## src/rtl/ecc_157_pkg.sv

```systemverilog
// ecc_157_pkg: shared constants, H-matrix and parity function for the 157-bit SECDED code.
// Used by both the write-side encoder and the read-side check/correct path.
package ecc_157_pkg;

    localparam int DATA_WIDTH   = 157;
    localparam int PARITY_WIDTH = 9;
    localparam int HAM_WIDTH    = PARITY_WIDTH - 1;

    typedef logic [DATA_WIDTH-1:0]   data_t;
    typedef logic [PARITY_WIDTH-1:0] parity_t;
    typedef logic [HAM_WIDTH-1:0]    col_t;

    typedef struct packed {
        data_t   data;
        parity_t parity;
        logic    fault;
    } beat_t;

    // Data bit k sits at the k-th non-power-of-two codeword position; its column is that position.
    function automatic logic [DATA_WIDTH*HAM_WIDTH-1:0] build_h_cols();
        logic [DATA_WIDTH*HAM_WIDTH-1:0] c;
        int k;
        c = '0;
        k = 0;
        for (int p = 3; p < 2 ** HAM_WIDTH; p++) begin
            if ((p & (p - 1)) != 0 && k < DATA_WIDTH) begin
                c[k*HAM_WIDTH +: HAM_WIDTH] = p[HAM_WIDTH-1:0];
                k++;
            end
        end
        return c;
    endfunction

    localparam logic [DATA_WIDTH*HAM_WIDTH-1:0] H_COLS = build_h_cols();

    function automatic col_t h_col(input int i);
        return H_COLS[i*HAM_WIDTH +: HAM_WIDTH];
    endfunction

    function automatic parity_t ecc_157_parity(input data_t data);
        col_t syn;
        syn = '0;
        for (int i = 0; i < DATA_WIDTH; i++) begin
            if (data[i]) syn = syn ^ h_col(i);
        end
        return {^data ^ ^syn, syn};
    endfunction

endpackage

```

## src/rtl/ecc_157_enc.sv

```systemverilog
// ecc_157_enc: combinational SECDED parity generator for one 157-bit payload.
module ecc_157_enc
    import ecc_157_pkg::*;
(
    input  logic [DATA_WIDTH-1:0]   data,
    output logic [PARITY_WIDTH-1:0] parity
);

    assign parity = ecc_157_parity(data);

endmodule

```

## src/rtl/ecc_157_wr_enc.sv

```systemverilog
// ecc_157_wr_enc: write-side SECDED encoder with redundant encoders, fault status,
// error injection and a 1-deep valid/ready output register.
module ecc_157_wr_enc
    import ecc_157_pkg::*;
#(
    parameter int CNT_WIDTH = 8,
    parameter int INJ_BIT0  = 0,
    parameter int INJ_BIT1  = 1
) (
    input  logic                    clk,
    input  logic                    rst_n,
    input  logic                    in_valid,
    output logic                    in_ready,
    input  logic [DATA_WIDTH-1:0]   in_data,
    input  logic                    bypass,
    input  logic                    ecc_fault_detc_en,
    input  logic                    inj_sbit,
    input  logic                    inj_dbit,
    input  logic                    fault_clr,
    output logic                    out_valid,
    input  logic                    out_ready,
    output logic [DATA_WIDTH-1:0]   out_data,
    output logic [PARITY_WIDTH-1:0] out_parity,
    output logic                    out_ecc_fault,
    output logic                    fault_sticky,
    output logic [CNT_WIDTH-1:0]    fault_cnt
);

    parity_t p0;
    parity_t p1;
    data_t   inj_mask;
    beat_t   beat_q;
    logic    accept;
    logic    fault;
    logic    fault_beat;

    ecc_157_enc u0 (.data(in_data), .parity(p0));
    ecc_157_enc u1 (.data(in_data), .parity(p1));

    assign in_ready   = ~out_valid | out_ready;
    assign accept     = in_valid & in_ready;
    assign fault      = (p0 != p1) & ecc_fault_detc_en & ~bypass;
    assign fault_beat = accept & fault;

    // Injection flips payload only, so stored parity still describes the clean data.
    always_comb begin
        inj_mask           = '0;
        inj_mask[INJ_BIT0] = inj_sbit | inj_dbit;
        inj_mask[INJ_BIT1] = inj_dbit;
    end

    always_ff @(posedge clk or negedge rst_n) begin
        if (!rst_n) begin
            out_valid <= 1'b0;
            beat_q    <= '0;
        end else if (accept) begin
            out_valid     <= 1'b1;
            beat_q.data   <= in_data ^ inj_mask;
            beat_q.parity <= bypass ? '0 : p0;
            beat_q.fault  <= fault;
        end else if (out_ready) begin
            out_valid <= 1'b0;
        end
    end

    assign out_data      = beat_q.data;
    assign out_parity    = beat_q.parity;
    assign out_ecc_fault = beat_q.fault;

    // A clear coinciding with a fault beat restarts the count at one rather than zero.
    always_ff @(posedge clk or negedge rst_n) begin
        if (!rst_n) begin
            fault_sticky <= 1'b0;
            fault_cnt    <= '0;
        end else if (fault_clr) begin
            fault_sticky <= fault_beat;
            fault_cnt    <= {{(CNT_WIDTH-1){1'b0}}, fault_beat};
        end else if (fault_beat) begin
            fault_sticky <= 1'b1;
            if (~&fault_cnt) fault_cnt <= fault_cnt + 1'b1;
        end
    end

endmodule

```

## config.mk

```make
export PLATFORM = ihp-sg13g2
export DESIGN_NAME = ecc_157_wr_enc
export DESIGN_NICKNAME = d
export VERILOG_FILES = /design/src/rtl/ecc_157_pkg.sv /design/src/rtl/ecc_157_enc.sv /design/src/rtl/ecc_157_wr_enc.sv
export SDC_FILE = /design/constraint.sdc
export NUM_CORES = 1
export LEC_CHECK = 0
export BUFFER_PORTS_ARGS = -buffer_cell sg13g2_buf_4
export CORE_ASPECT_RATIO = 0.75
export CORE_MARGIN = 30
export CORE_UTILIZATION = 28
export DETAILED_ROUTE_END_ITERATION = 8
export GPL_ROUTABILITY_DRIVEN = 0
export PLACE_DENSITY = 0.46
export SLEW_MARGIN = 40
export SYNTH_ARGS = -nofsm -noshare
export SYNTH_HDL_FRONTEND = slang
export SYNTH_HIERARCHICAL = 1
export SYNTH_SLANG_ARGS = --single-unit
```

## constraint.sdc

```tcl
create_clock -name clk -period 2.49 [get_ports clk]
set_input_delay 0.1245 -clock clk [delete_from_list [all_inputs] [get_ports clk]]
set_output_delay 0.1245 -clock clk [all_outputs]
set_load 0.02 [all_outputs]
```

# Word-level counts from Yosys, hierarchy flattened

Index checks and enable logic that the tools add are counted.

Multiplexer cells: 162
Bitwise logic cells: 162
Reductions and logical operators: 3

Operators by type and width:

| kind                | number |
|---|---|
| $mux W7             | 63 |
| $mux W8             | 38 |
| $not A4 Y4          | 47 |
| $mux W6             | 31 |
| $reduce_xor A157 Y1 | 1 |
| $xor A157 B2 Y157   | 1 |
| $not A3 Y3          | 48 |
| $not A5 Y5          | 26 |
| $mux W5             | 15 |
| $not A2 Y2          | 25 |
| $not A6 Y6          | 8 |
| $mux W4             | 7 |
| $mux W3             | 3 |
| $mux W9             | 1 |
| $reduce_xor A8 Y1   | 1 |
| $not A7 Y7          | 1 |
| $mux W1             | 3 |
| $mux W2             | 1 |
| $not A1 Y2          | 1 |
| $or A1 B1 Y1        | 2 |
| $reduce_bool A2 Y1  | 1 |
| $and A1 B1 Y1       | 1 |
| $not A1 Y1          | 1 |
| $xor A1 B1 Y1       | 1 |

Bits in registers: 176
Bits of input ports: 166
Output and inout bits: 178
Logic and storage cells: 332

# Depth between registers and ports, before layout

Gate-level depths: netlist (run 1).

Depth after elaboration: 316
Mapped depth: 17
Mapped depth without buffers: 16

# By module

Netlist (run 1), hierarchy kept.

By module, submodules not included:

| module           | instances | cells an instance | area an instance (um2) | sequential area each (um2) |
|---|---|---|---|---|
| ecc_157_wr_enc   | 1         | 443               | 12791.2                | 8671.0 |
| ecc_157_enc (u0) | 1         | 334               | 4848.1                 | 0.0 |
| ecc_157_enc (u1) | 1         | 330               | 4790.0                 | 0.0 |

# Worst setup path after synthesis (run 1)

No wires, ideal clock.

Kind: input to register
Start: in in_data[118]
End: reg fault_cnt[1]
Arrival time: 2355 ps
Slack: 17 ps
Cell stages on the path: 17
Cells stage by stage: xnor2_1 xnor2_1 xor2_1 xnor2_1 xnor2_1 xnor2_1 xnor2_1 xnor2_1 xnor2_1 xnor2_1 xnor2_1 xnor2_1 nand3_1 nor4_2 buf_8 nor2_2 mux2_1

RTL lines:

| what                   | line                 | text |
|---|---|---|
| start: declaration     | ecc_157_wr_enc.sv:14 | `input logic [DATA_WIDTH-1:0] in_data,` |
| end signal: assignment | ecc_157_wr_enc.sv:77 | `fault_cnt <= {{(CNT_WIDTH-1){1'b0}}, fault_beat};` |
| end signal: assignment | ecc_157_wr_enc.sv:80 | `if (~&fault_cnt) fault_cnt <= fault_cnt + 1'b1;` |
| end: declaration       | ecc_157_wr_enc.sv:26 | `output logic [CNT_WIDTH-1:0] fault_cnt` |

==> results.txt, run 1 <==
Worst EP required - 2680 ps
Crit Path Max Fanout - 7
Wirelength per Cell - 39.17 µm
vias per inst - 5.201
Initial Util - 28.41%
Final Hold Vio Count - 0
final worst slack - 7.493 ps
via count - 10,180
Worst Path Arrival - 2670 ps
Worst-Margin Slew - 537.1 ps
Rel. slew slack - 78.58%
multi-input combinational cell area - 0.01331 mm²
post-route ant nets - 0
Finished Cell Area - 0.03361 mm²
chip width - 386.8 µm
Metal4 wire len - 336 µm
H-tree depth - 5
DR DRC count - 0
area grow syn2layout - 49.85%
initial antenna violation count - 0
I/O pin total - 344
Final min period - 2483 ps
min-delay worst type - input port to flip-flop
DP Worst Slack - -395.5 ps
violated checks - max-fanout violations
CTS tree - built
largest area contributor in the netlist - dfrbpq_1
register clock-pin slew on the reported worst setup and hold paths - 20 ps
cell count after synthesis - 1,107
clk_skew - 3.706 ps
crit path kind - input port to flip-flop
Buf/Inv on CP - 5
Ant. Diodes - 0
Max-Cap Viols - 0
crit path max-delay cell type - nor4_2
# port buffers - 343
Final Util - 42.57%
# setup viols final - 0
Inst Count DP - 1,828
fin nets - 2,111
Fillers - 4,827
ratio of final minimum period to clock period - 99.70%
largest net degree at the start of global routing - 17
status - finished with violations
Metal2 wire length - 40,140 µm
CTS Buf Count - 49
fin cells - 1,958
Syn. warnings - 5
Seq. cell area - 0.008671 mm²
max-fanout violation count - 1
crit-path leading delay family - XOR/XNOR gates
CP max stage delay - 210 ps
Worst Setup End Kind - flip-flop
fmax - 402.8 MHz
Synth Cell Area - 0.02243 mm²
number of global-route vias before repair - 11,500
die footprint - 0.1180 mm²
Post-DP Area - 0.03035 mm²
gr usage total - 8.319%
ratio of cells with drive above 1 in the final layout - 26.66%
startpoint types - input port
Tap Cells - 0
Pins Over Slew Limit - 0
GRT overflow - 0
Die Ht - 305.1 µm
Synth cell types - 29
Leak - 3111 nW
Seq/Total Area, Yosys - 38.66%
IR Drop Worst-Case VDD - 28.35 mV
Max Buffers Root-to-Sink - 3
routed wire length - 76,690 µm
Avg Inst Size Synth - 20.26 µm²
Pwr Density - 539.0 mW/mm²
Core Box Area - 0.07896 mm²
Site Rows - 64
crit path cell chain - buf_4, xor2_1, buf_8, xnor2_1, buf_2, xnor2_1, xnor2_1, xnor2_1, xnor2_1, xnor2_1, xnor2_1, xnor2_1, xnor2_1, xnor2_1, xnor2_1, nand3_1, nor4_2, buf_8, buf_1, nor3_2, a21o_1
RSZ-0062 raised after global routing - true
top post-synthesis cells by area - dfrbpq_1, xnor2_1, mux2_1
syn_nets - 1,273
clock sink count - 177
first-pass GRT wire length - 103,000 µm
Seq cells post-synth - 177
Root Buffer - buf_16
hpwl dp - 66,300 µm
drt initial violations - 381
most used cell along the critical path - xnor2_1
Skew-Pair Late Insertion Delay - 300 ps
top cell type's share of synthesized area - 38.66%
total negative slack - 0 ps
Pre-Repair DR Iteration Count - 4
Metal3 wire length - 36,210 µm
-- layout by cell type, fill, tap and decap left out, types with 6 or more instances in the layout --
master | Yosys | layout
buf_16 | 0 | 51
buf_4 | 3 | 342
buf_1 | 1 | 311
dfrbpq_1 | 177 | 177
buf_2 | 7 | 99
mux2_1 | 158 | 158
o21ai_1 | 7 | 7
buf_8 | 12 | 18
xor2_1 | 92 | 92
xnor2_1 | 583 | 583
dlygate4sd3_1 | 0 | 37
nand3_1 | 6 | 6
a22oi_1 | 9 | 9
inv_1 | 13 | 28
-- flip-flops by register name (all words and copies together), names as in the netlist --
register	count
fault_cnt	8
fault_sticky	1
out_ecc_fault	1
out_parity	9
out_valid	1
out_data	157
-- cells by family (layout without fill, tap and decap cells) --
group	after synthesis	count (layout)	share of synthesized area (%)
XOR/XNOR	675	675	43.68
flip-flops	177	177	38.66
AND/OR/NAND/NOR	39	39	1.780
buffers and inverters	36	887	2.087
AO/OA/AOI/OAI	22	22	1.010
multiplexers	158	158	12.78
-- worst reg2reg max path, delay by kind of cell, from the launching register on --
kind                   cells  stage delay [ps]
buffers and inverters      3              630
flip-flops                 1              180
multiplexers               1              180
AND/OR/NAND/NOR            2              500
-- per-layer routing --
metal   up-vias  global-route usage (%)  share of wire [%]
Metal1     5418                       -                  -
Metal4        0                       0               0.44
Metal5        -                       0                  0
Metal2     4716                   19.03                 52
Metal3       49                   14.62                 47
-- power breakdown --
| part | switching (mW) | internal, mW | total, mW |
|---|---|---|---|
| Sequential | 0.162 | 4.34 | 4.51 |
| Combinational | 4.70 | 4.88 | 9.58 |
| Clock | 1.16 | 2.87 | 4.03 |
| Total | 6.02 | 12.1 | 18.1 |
-- through the flow --
step	power, mW	hold WS, ps
2_1_floorplan	10.46	221.3
3_3_place_gp	13.63	275.0
3_5_place_dp	13.50	273.5
4_1_cts	17.62	2.669
5_1_grt	18.99	4.248
6_report	18.12	55.48
-- Yosys cell counts --
cell type / n
nor2_2: 2
buf_1: 1
a22oi_1: 9
nand3_1: 6
nand2b_2: 1
nor4_1: 1
o21ai_1: 7
mux2_1: 158
nor3_1: 1
and2_1: 2
nand2b_1: 1
nor4_2: 1
buf_4: 3
a21oi_1: 3
xnor2_1: 583
nor2b_1: 4
and4_1: 1
buf_2: 7
and3_1: 1
or3_2: 3
nor2b_2: 1
buf_8: 12
nor2_1: 4
xor2_1: 92
dfrbpq_1: 177
nand4_1: 5
nand2_1: 5
a21o_1: 3
inv_1: 13
-- path summary, 6_finish.rpt --
check,start,end,slack [ps],cells past startpoint
worst min-delay path,in_data[11],out_data[11]$_DFFE_PN0P_,60,2
worst min register to register,out_data[1]$_DFFE_PN0P_,out_data[1]$_DFFE_PN0P_,280,2
max in group asynchronous,rst_n,out_data[80]$_DFFE_PN0P_,1650,4
min in group asynchronous,rst_n,out_data[46]$_DFFE_PN0P_,210,2
worst max-delay path,in_data[148],fault_cnt[7]$_DFFE_PN0P_,7,21
worst max register to register,out_valid$_DFFE_PN0P_,out_data[79]$_DFFE_PN0P_,890,6
-- timing repair --
item	in CTS	in global routing
setup buffers	2	30
pin swaps	5	71
resized for setup	0	15
hold endpoints to repair	38	1
hold buffers	37	1
setup endpoints to repair	7	10
-- layout make-up --
class	instances	area share (%)
Multi-Input combinational cell	894	39.61
Sequential cell	177	25.80
Clock inverter	15	0.2429
Timing Repair Buffer	810	27.53
Inverter	13	0.2105
Clock buffer	49	6.613
Power figures use the tool's default switching activity.
==> run 2: changes to the inputs <==
Settings changed: PLACE_DENSITY 0.46 to 0.44.
==> results.txt, run 2 (synthesis gave the netlist of run 1 again) <==
Max Buffers Root-to-Sink - 3 (unchanged)
Crit Path Max Fanout - 8 (+1)
Final Util - 42.69% (+0.12 points)
post-route ant nets - 0 (unchanged)
Initial Util - 28.41% (unchanged)
crit path max-delay cell type - nor4_2
Final min period - 2531 ps (+48.23 ps)
max reg flops - 157 (unchanged)
Worst EP required - 2680 ps (about the same)
min-delay worst type - input port to flip-flop
fmax - 395.1 MHz (-1.9%)
die footprint - 0.1180 mm² (unchanged)
Inst Count DP - 1,835 (+0.38%)
clk_skew - 5.582 ps (+1.876 ps)
Final Hold Vio Count - 0 (unchanged)
multi-input combinational cell area - 0.01329 mm² (-0.16%)
gr usage total - 8.392% (+0.074 points)
CTS tree - built
Fillers - 4,803 (-0.50%)
chip width - 386.8 µm (unchanged)
largest net degree at the start of global routing - 17 (unchanged)
Flop pwr share - 24.7% (-0.2 points)
commonest non-fill, non-tap cell in the layout - xnor2_1
initial antenna violation count - 0 (unchanged)
via count - 10,010 (-1.7%)
hpwl dp - 66,430 µm (+0.20%)
Pwr Density - 541.0 mW/mm² (+0.36%)
# port buffers - 343 (unchanged)
register clock-pin slew on the reported worst setup and hold paths - 20 ps (about the same)
Core Box Area - 0.07896 mm² (unchanged)
RSZ-0062 raised after global routing - true
Skew-Pair Late Insertion Delay - 300 ps (about the same)
Sw Share - 33.48% (+0.23 points)
WHS - 49.07 ps (-6.408 ps)
Rel. slew slack - 81.55% (+3.0 points)
fin cells - 1,963 (+0.26%)
routed wire length - 76,430 µm (-0.33%)
status - finished with violations
vias per inst - 5.100 (-1.9%)
startpoint types - input port
I/O pin total - 344 (unchanged)
Die Ht - 305.1 µm (unchanged)
drt initial violations - 293 (-23%)
Max-Cap Viols - 0 (unchanged)
Worst Setup End Kind - flip-flop
Leak - 3115 nW (+0.11%)
Clk pwr share - 22.1% (-0.2 points)
crit path kind - input port to flip-flop
Pins Over Slew Limit - 0 (unchanged)
IR Drop Worst-Case VDD - 85.18 mV (+200%)
H-tree depth - 5 (unchanged)
violated checks - max-fanout violations, negative setup slack
Seq. cell area - 0.008671 mm² (unchanged)
Worst-Margin Slew - 462.7 ps (-74.39 ps)
DR DRC count - 0 (unchanged)
CTS Buf Count - 49 (unchanged)
Ant. Diodes - 0 (unchanged)
area grow syn2layout - 50.29%
Power, Total - 18.24 mW (+0.65%)
number of global-route vias before repair - 11,610 (+1.0%)
Tap Cells - 0 (unchanged)
Site Rows - 64 (unchanged)
most frequent cells in the layout - xnor2_1, buf_4, buf_1, dfrbpq_1, mux2_1
ratio of cells with drive above 1 in the final layout - 26.54% (-0.12 points)
CP max stage delay - 210 ps (about the same)
max-fanout violation count - 1 (unchanged)
first-pass GRT wire length - 103,900 µm (+0.93%)
crit path cell chain - buf_8, xor2_1, xnor2_1, buf_2, xnor2_1, xnor2_1, buf_2, xnor2_1, xnor2_1, xnor2_1, buf_1, xor2_1, xnor2_1, xnor2_1, xnor2_1, xnor2_1, nand3_1, nor4_2, buf_8, nor2_1, mux2_1
fin nets - 2,116 (+0.24%)
# setup viols final - 7 (+7)
Worst Path Arrival - 2720 ps (+50 ps)
sw power - 6.106 mW (+1.4%)
most used cell along the critical path - xnor2_1
P_int - 12.13 mW (+0.30%)
Root Buffer - buf_16
Pre-Repair DR Iteration Count - 6 (+2)
clock sink count - 177 (unchanged)
Logic pwr share - 53.2% (+0.3 points)
GRT overflow - 0 (unchanged)
final worst slack - -40.74 ps (-48.23 ps)
DP Worst Slack - -442.2 ps (-46.69 ps)
ratio of final minimum period to clock period - 101.6% (+1.9 points)
Wirelength per Cell - 38.94 µm (-0.59%)
run 2: changes by cell type in the layout (fill, tap and decap cells not counted), moves of 2 or more:
cell,previous run,this run
buf_2,99,93
buf_4,342,347
buf_8,18,21
a21oi_1,1,3
dlygate4sd3_1,37,33
buf_1,311,316
a21oi_2,2,0
run 2: layout make-up:
class                           instances  area share (%)
Inverter                               13          0.2099
Timing Repair Buffer                  815           27.81
Clock buffer                           49           6.593
Clock inverter                         15          0.2422
Multi-Input combinational cell        894           39.43
Sequential cell                       177           25.72
run 2: through the flow:
step	instance area (µm²)	TNS, ps
floorplan	22430	0
global placement	30500	-4014
detailed placement	30500	-4163
CTS	33480	0
global route	33710	-1412
finish	33710	-164.6
run 2: timing repair:
item / CTS / global route
setup buffers: 14 / 19
resized for setup: 1 / 21
pin swaps: 13 / 67
endpoints found under the hold margin: 35 / 0
setup endpoints to repair: 10 / 10
hold buffers: 35 / 0
run 2: worst max-delay path: cells and delay by family:
kind | cells | cell delay (ps)
xor gates and xnor gates | 12 | 1550
buffers and inverters | 5 | 520
muxes | 1 | 140
and+or+nand+nor | 3 | 380
run 2: per-layer routing:
metal	up-vias	GRT usage [%]	wire, µm
Metal1	5427	-	-
Metal3	43	14.83	36410
Metal5	-	0	0
Metal4	0	0	435
Metal2	4542	19.09	39590
run 2: worst paths after layout:
path                                               from  cells after the start  slack [ps]                   endpoint
max in group asynchronous                         rst_n                      5        1600   fault_cnt[3]$_DFFE_PN0P_
worst min register to register  out_data[1]$_DFFE_PN0P_                      2         280    out_data[1]$_DFFE_PN0P_
worst max-delay path                        in_data[91]                     21         -40   fault_cnt[0]$_DFFE_PN0P_
worst max register to register    out_valid$_DFFE_PN0P_                      6         970   out_data[86]$_DFFE_PN0P_
worst min-delay path                       in_data[111]                      2          50  out_data[111]$_DFFE_PN0P_
min in group asynchronous                         rst_n                      2         170   out_data[42]$_DFFE_PN0P_
run 2: power by group through the flow:
stage | clock network [mW] | logic (mW) | registers (mW)
after floorplan | 0 | 5.73 | 4.72
after global placement | 0 | 9.28 | 4.53
after detailed placement | 0 | 9.16 | 4.53
after CTS | 4.06 | 9.41 | 4.51
after global routing | 4.19 | 10.5 | 4.54
final | 4.02 | 9.71 | 4.51
